**config.mk**
```make
export PLATFORM = asap7
export DESIGN_NAME = arbiter_round_robin_selector_flat
export DESIGN_NICKNAME = d
export VERILOG_FILES = /design/src/rtl/arbiter_round_robin_selector_if.sv /design/src/rtl/arbiter_round_robin_selector.sv /design/src/flat_wrapper.sv
export SDC_FILE = /design/constraint.sdc
export NUM_CORES = 1
export LEC_CHECK = 0
export BUFFER_PORTS_ARGS = -buffer_cell BUFx2_ASAP7_75t_R
export CAP_MARGIN = 0
export CORE_ASPECT_RATIO = 1.1
export CORE_MARGIN = 1
export CORE_UTILIZATION = 25
export CORNER = TC
export DETAILED_ROUTE_END_ITERATION = 8
export PLACE_DENSITY = 0.57
export SLEW_MARGIN = 20
export SYNTH_ARGS = -nofsm -noshare
export SYNTH_HDL_FRONTEND = slang
export SYNTH_SLANG_ARGS = --single-unit
```
**constraint.sdc**
```tcl
# times in ps, capacitances in fF
create_clock -name clock -period 337 [get_ports clock]
set_input_delay 16.85 -clock clock [delete_from_list [all_inputs] [get_ports clock]]
set_output_delay 16.85 -clock clock [all_outputs]
set_load 2 [all_outputs]
```
**src/rtl/arbiter_round_robin_selector_if.sv**
```systemverilog
// Request/acknowledge and downstream-mux handshake bundle for the round-robin selector.
// The arbiter attaches through the master modport; the requester/consumer side uses slave.
interface arbiter_round_robin_selector_if #(
  parameter int INPUT_COUNT = 4,
  parameter int ADDR_WIDTH  = 2
);
  logic [INPUT_COUNT-1:0] requests;
  logic                   out_ready;
  logic                   out_valid;
  logic [ADDR_WIDTH-1:0]  selector;
  logic [INPUT_COUNT-1:0] grants;

  modport master (
    input  requests,
    input  out_ready,
    output out_valid,
    output selector,
    output grants
  );

  modport slave (
    output requests,
    output out_ready,
    input  out_valid,
    input  selector,
    input  grants
  );
endinterface

```
**src/rtl/arbiter_round_robin_selector.sv**
```systemverilog
// Round-robin arbiter that holds a binary mux select until the downstream consumer takes the word.
// The index that just transferred has lowest priority in the next arbitration.
module arbiter_round_robin_selector #(
  parameter int INPUT_COUNT = 4,
  parameter int ADDR_WIDTH  = 2
) (
  input  logic                           clock,
  input  logic                           reset,
  arbiter_round_robin_selector_if.master bus
);
  localparam int IW = ADDR_WIDTH + 1;
  localparam logic [ADDR_WIDTH-1:0] LAST_INIT = ADDR_WIDTH'(INPUT_COUNT - 1);
  localparam logic [IW-1:0]         COUNT_EXT = IW'(INPUT_COUNT);

  typedef enum logic {IDLE, GRANTED} state_t;

  state_t                state_reg, state_next;
  logic [ADDR_WIDTH-1:0] selector_reg, selector_next;
  logic [ADDR_WIDTH-1:0] last_grant_reg, last_grant_next;
  logic [ADDR_WIDTH-1:0] arb_base, winner;
  logic                  transfer, any_req;

  assign transfer = (state_reg == GRANTED) && bus.out_ready;
  assign any_req  = |bus.requests;
  // A transfer this cycle makes the outgoing selector the new lowest priority immediately.
  assign arb_base = transfer ? selector_reg : last_grant_reg;

  // Scan from farthest to nearest so the index closest after arb_base wins.
  always_comb begin : arbitrate
    logic [IW-1:0] idx;
    winner = '0;
    idx    = '0;
    for (int k = INPUT_COUNT; k >= 1; k--) begin
      idx = {1'b0, arb_base} + IW'(k);
      if (idx >= COUNT_EXT) idx = idx - COUNT_EXT;
      if (bus.requests[idx[ADDR_WIDTH-1:0]]) winner = idx[ADDR_WIDTH-1:0];
    end
  end

  always_comb begin
    state_next      = state_reg;
    selector_next   = selector_reg;
    last_grant_next = last_grant_reg;
    case (state_reg)
      IDLE: begin
        if (any_req) begin
          selector_next = winner;
          state_next    = GRANTED;
        end
      end
      GRANTED: begin
        if (bus.out_ready) begin
          last_grant_next = selector_reg;
          if (any_req) selector_next = winner;
          else         state_next    = IDLE;
        end
      end
      default: state_next = IDLE;
    endcase
  end

  always_ff @(posedge clock or posedge reset) begin
    if (reset) begin
      state_reg      <= IDLE;
      selector_reg   <= '0;
      last_grant_reg <= LAST_INIT;
    end else begin
      state_reg      <= state_next;
      selector_reg   <= selector_next;
      last_grant_reg <= last_grant_next;
    end
  end

  assign bus.out_valid = (state_reg == GRANTED);
  assign bus.selector  = selector_reg;

  genvar gi;
  generate
    for (gi = 0; gi < INPUT_COUNT; gi++) begin : g_grant
      assign bus.grants[gi] = transfer && (selector_reg == ADDR_WIDTH'(gi));
    end
  endgenerate
endmodule

```
**src/flat_wrapper.sv**
```systemverilog
// flat-port wrapper written by rule: the top's interface ports become plain ports
module arbiter_round_robin_selector_flat 
#(
  parameter int INPUT_COUNT = 4,
  parameter int ADDR_WIDTH  = 2
)
  (clock, reset, bus_requests, bus_out_ready, bus_out_valid, bus_selector, bus_grants);
  arbiter_round_robin_selector_if #(.INPUT_COUNT(INPUT_COUNT), .ADDR_WIDTH(ADDR_WIDTH)) bus_i ();
  input  logic clock;
  input  logic reset;
  input wire logic [$bits(bus_i.requests)-1:0] bus_requests;
  input wire logic [$bits(bus_i.out_ready)-1:0] bus_out_ready;
  output wire logic [$bits(bus_i.out_valid)-1:0] bus_out_valid;
  output wire logic [$bits(bus_i.selector)-1:0] bus_selector;
  output wire logic [$bits(bus_i.grants)-1:0] bus_grants;
  assign bus_i.requests = bus_requests;
  assign bus_i.out_ready = bus_out_ready;
  assign bus_out_valid = bus_i.out_valid;
  assign bus_selector = bus_i.selector;
  assign bus_grants = bus_i.grants;
  arbiter_round_robin_selector #(.INPUT_COUNT(INPUT_COUNT), .ADDR_WIDTH(ADDR_WIDTH)) u_core (.clock(clock), .reset(reset), .bus(bus_i));
endmodule
```
* Word-level counts from Yosys, hierarchy flattened *
Index checks and enable logic that the tools add are counted.

word-level totals
  input bits = 7
  register bits after elaboration = 5
  logic and storage cells = 55
  output and inout port bits = 7

cells by class
  equality and inequality tests = 4
  add/sub/neg operators = 8
  order comparisons = 8
  bitwise gates (word level) = 1
  reductions and logical operators = 8
  multiplexer cells = 23

operators with widths
  operator                                                               number
  2-bit two-way mux                                                      11
  3-bit >= comparator, second input constant                             4
  2-bit by 3-bit < comparator with 1-bit output, second input constant   4
  1-bit binary-select mux with 2-bit select                              4
  2-bit by 1-bit subtractor with 2-bit output, second input constant     4
  2-bit by 2-bit adder with 3-bit output, second input constant          2
  1-bit two-way mux                                                      6
  1-bit logical AND                                                      5
  2-bit equality test, second input constant                             2
  2-bit case mux with 2 select lines                                     1
  4-bit OR reduction                                                     1
  2-bit by 1-bit adder with 3-bit output, second input constant          1
  2-bit by 3-bit adder with 3-bit output, second input constant          1
  2-bit by 1-bit equality test with 1-bit output, second input constant  1
  2-bit zero test                                                        1
  2-bit != test, second input constant                                   1
  1-bit case mux with 2 select lines                                     1
  2-bit AND reduction                                                    1
  1-bit NOT                                                              1

* Longest topological paths before layout *
  depth after elaboration = 14
  mapped depth = 6
  gate-level depth less buffers = 6

* Worst setup path before layout *
OpenSTA, ideal clock, no wires.

  kind = register to register
  start = register u_core.state_reg (netlist: u_core.bus.out_valid)
  end = register u_core.selector_reg[1] (netlist: u_core.bus.selector[1])
  cell stages (with the launch flop) = 7
  setup slack = 86.6 ps
  clock period less this slack = 250.4 ps
  arrival = 222.3 ps
  library setup time = 28.1 ps
  path buffers = 0
  required time = 308.9 ps
  path through = DFFASRHQNx1 -> INVx5 -> AND3x4 -> AOI21x1 -> XOR2x1 -> AO221x1 -> OAI22x1

on the way
  word-level cells in the longest chain between the ends = 14
  elaborated cells between the ends (all ways) = 35
  classes of those cells = 8 x add/sub; 4 x order compare; 1 x eq/ne; 20 x mux; 1 x bitwise; 1 x reduce/logical

ends and longest elaborated chain
  element                                                                             line                                                                    RTL
  start: declaration                                                                  arbiter_round_robin_selector.sv:17                                      state_t state_reg, state_next;
  start signal: assignment                                                            arbiter_round_robin_selector.sv:68                                      state_reg <= state_next;
  1-bit logical AND                                                                   arbiter_round_robin_selector.sv:23                                      assign transfer = (state_reg == GRANTED) && bus.out_ready;
  2-bit two-way mux                                                                   arbiter_round_robin_selector.sv:26                                      assign arb_base = transfer ? selector_reg : last_grant_reg;
  2-bit by 3-bit adder with 3-bit output                                              arbiter_round_robin_selector.sv:34                                      idx = {1'b0, arb_base} + IW'(k);
  3-bit >= comparator or 2-bit by 1-bit subtractor with 2-bit output (tied branches)  arbiter_round_robin_selector.sv:35                                      if (idx >= COUNT_EXT) idx = idx - COUNT_EXT;
  2-bit two-way mux                                                                   arbiter_round_robin_selector.sv:35
  1-bit binary-select mux with 2-bit select                                           arbiter_round_robin_selector.sv:36                                      if (bus.requests[idx[ADDR_WIDTH-1:0]]) winner = idx[ADDR_WIDTH-1:0];
  1-bit two-way mux (not written as such)                                             arbiter_round_robin_selector.sv:36
  2-bit two-way mux (4 in series)                                                     arbiter_round_robin_selector.sv:36
  2-bit two-way mux                                                                   arbiter_round_robin_selector.sv:46, arbiter_round_robin_selector.sv:54
  2-bit two-way mux                                                                   arbiter_round_robin_selector.sv:52                                      if (bus.out_ready) begin
  2-bit case mux with 2 select lines                                                  arbiter_round_robin_selector.sv:44                                      case (state_reg)
  end signal: assignment                                                              arbiter_round_robin_selector.sv:69                                      selector_reg <= selector_next;
  end: declaration                                                                    arbiter_round_robin_selector.sv:18                                      logic [ADDR_WIDTH-1:0] selector_reg, selector_next;

Several ways; a longest one is shown, not always the timed one. The select of a mux whose other input is x is not followed.
A chain may end at the register's enable or synchronous reset.

* Worst setup path in the final report *
Ends and elaborated chain as after synthesis.

==> summary.md <==
| Metric | Value |
|---|---|
| Placer Congestion | ~0.46 |
| Place WS | about 78 ps |
| Core Area | 24.7 sq um |
| Synth cell count leaders | 11 x INVx1, 5 x AND2x2, 5 x AND3x1, 5 x DFFASRHQNx1 |
| CP max-delay cell | DFFASRHQNx1 |
| Synth cell types | 24 |
| Pwr Total | between 0.07 and 0.08 mW |
| Crit-path cells | INVx5 > AND3x4 > AOI21x1 > XOR2x1 > AO221x1 > OAI22x1 |
| Max Freq | roughly 4 GHz |
| Count leader, synth | INVx1 |
| # H-tree levels | 1 |
| Antenna cell count | 0 |
| Routed M4 length | around 7 um |
| Power Dens Cells | approximately 8600 nW/um^2 |
| Hold_ws | ~5.9 ps |
| Clk pwr share | 25.1% |
| DRC | 0 |
| Setup Buffers After CTS | 0 |
| Share of cells above drive strength 1 | between 40% and 50% |
| M2 wire length | between 50 and 60 um |
| DP HPWL | 109 um |
| Outcome | complete, no violations |
| Worst-Skew Late Latency | 35 ps |
| # rows | 19 |
| First-pass GRT wire length | 229 um |
| Number of global-route vias before repair | 540 |
| Design area | ~8.9 sq um |
| Synthesized area | 6.46 sq um |
| Synth area leader | DFFASRHQNx1 |
| Root Driver | BUFx2 |
| Maximum VDD drop | 2550 uV |
| Max clock buf depth | 2 |
| Dominant synthesized flop cell | DFFASRHQNx1 |
| Antenna-violating nets left | 0 |
| CTS Sinks | 5 |
| Initial Util | a little over a quarter |
| Setup violators final | 0 |
| FF/Latch Area | ~1.9 sq um |
| Crit Path Category | reg2reg |
| Slew Limit Fails | 0 |
| Net Sw Power | 0.0281 mW |
| Routed wire length | 135 um |
| Global route overflow | 0 |
| Comb pwr share | around 44% |
| Max_slew headroom | around 80% |
| CTS Hold Bufs | 1 |
| Area of the multi-input gates | between 3 and 4 sq um |
| DRT iter0 DRCs | 27 |
| Number of max-cap violations | 0 |
| Gr usage total | roughly 3.5% |
| CP startpoint kind | flip-flop |
| Non-Filler Instances | between 100 and 150 |
| Reg clk slew, reported paths | 13 ps |
| Final design utilization | roughly 36% |
| Tcrit/Tclk final | about three quarters |
| Crit end category | flip-flop |
| Initial DRT Pass Iterations | 2 |
| Die ar. | roughly 50 sq um |
| Delay-heaviest family, CP | flip-flops |
| Pint | 0.0487 mW |
| Chip Width | 6.85 um |
| IO Pins | 14 |
| Max FO, Critical Path | 7 |
| Mean Syn Cell Area | around 0.12 sq um |
| Worst Path Required | roughly 350 ps |
| Async SR Flop Fraction | 100% |
| Via/cell ratio | a little under 5 |
| HP Class | in2async |
| Sequential power share | a little under a third |
| Placed Instances | ~110 |
| Layout area overhead | 37.9% |
| Top post-synthesis cells by area | DFFASRHQNx1 29%, INVx1 7.4%, AND2x2 6.8%, AND3x1 6.8%, OR4x1 4.7% |
| Placed standard-cell area | roughly 8.5 sq um |
| Routed M3 length | about 67 um |
| Register area share after synthesis | about 29% |
| Final Hold Vio Count | 0 |
| CTS resizes | 0 |
| Share of the synthesized area in the top cell type | approximately 29% |
| Seq cells post-synth | 5 |
| Die Y | around 7.3 um |
| CTS tree | done |
| Clk_skew | around 1.5 ps |
| RSZ-0062 raised after global routing | no |
| Worst-margin pin slew | roughly 58 ps |
| Critical path data arrival time | 270 ps |
| Ys Warns | 1 |
| Final TNS setup | 0 ps |
| Fin nets | 82 |
| # fillers | 147 |
| Gate Count Post-Synth | 53 |
| Switch share | 36.6% |
| CP bufs+invs | 1 |
| CTS Buf Count | 3 |
| Final Critical Period | roughly 250 ps |
| Static leakage | ~5.9 nW |
| Max stage delay on crit path | 79 ps |
| Vias | about 540 |
| # port buffers | 13 |
| Pin count of the biggest net entering global routing | 9 |
| WL per Instance | about 1.2 um |
| Worst setup margin | ~83 ps |
==> logic make-up after synthesis <==
| logic type | share of synthesized area, % |
|---|---|
| buffers and inverters | 11.3 |
| DFF | 29.3 |
| xor gates and xnor gates | 2.71 |
| AOI/OAI and AO/OA | 23.3 |
| and+or+nand+nor | 32.7 |
| other | 0.677 |
==> path summary, 6_finish.rpt <==
path,start,end,slack (ps),depth (start not counted)
max,u_core.bus.out_valid,u_core.bus.selector[1],83,6
min,reset,u_core.bus.out_valid,6,3
max reg2reg,u_core.bus.out_valid,u_core.bus.selector[1],83,6
min reg2reg,u_core.bus.selector[1],u_core.bus.selector[1],69,1
max in group asynchronous,reset,u_core.last_grant_reg[0],298,3
min in group clock,bus_out_ready,u_core.bus.out_valid,25,3
==> power groups by stage <==
| stage | Combinational [mW] | Clock [mW] | Sequential (mW) |
|---|---|---|---|
| global route | 0.0353 | 0.0204 | 0.0242 |
| finish | 0.0336 | 0.0193 | 0.0239 |
| floorplan | 0.0260 | 0 | 0.0236 |
| CTS | 0.0340 | 0.0195 | 0.0239 |
| global placement | 0.0335 | 0 | 0.0241 |
| detailed placement | 0.0337 | 0 | 0.0242 |
==> worst register-to-register path: stages, from the launching register on <==
cell and delay [ps]:
DFFASRHQNx1 79, INVx5 22, AND3x4 32, AOI21x1 22
XOR2x1 34, AO221x1 32, OAI22x1 14
==> area by class of cell <==
class	count	area share (%)
flip-flops and latches	5	21.3
inverters	12	6.55
well taps	38	12.4
multi-input cells	34	42.6
tie cells	5	2.45
clock buffers	4	3.27
repair buffers	14	11.5
==> layout by cell type (no fill, tap or decap), drive strengths merged, types with 2 or more instances in the layout <==
cell type,Yosys,layout
BUF,1,18
INV,12,12
AND3,6,6
AND2,5,5
DFFASRHQN,5,5
TIEHI,1,5
NAND2,4,4
OR4,3,3
OA21,2,2
AO221,2,2
AND4,2,2
AO21,2,2
==> per-layer routing <==
metal	track usage, %	part of all wire (%)	vias up
M2	7.30	41	291
M5	1.23	3.7	0
M6	0	0	0
M7	0	0	-
M4	0.966	5.2	9
M3	7.49	50	22
M1	-	-	217
No activity file was read; power rests on OpenSTA's default activity.
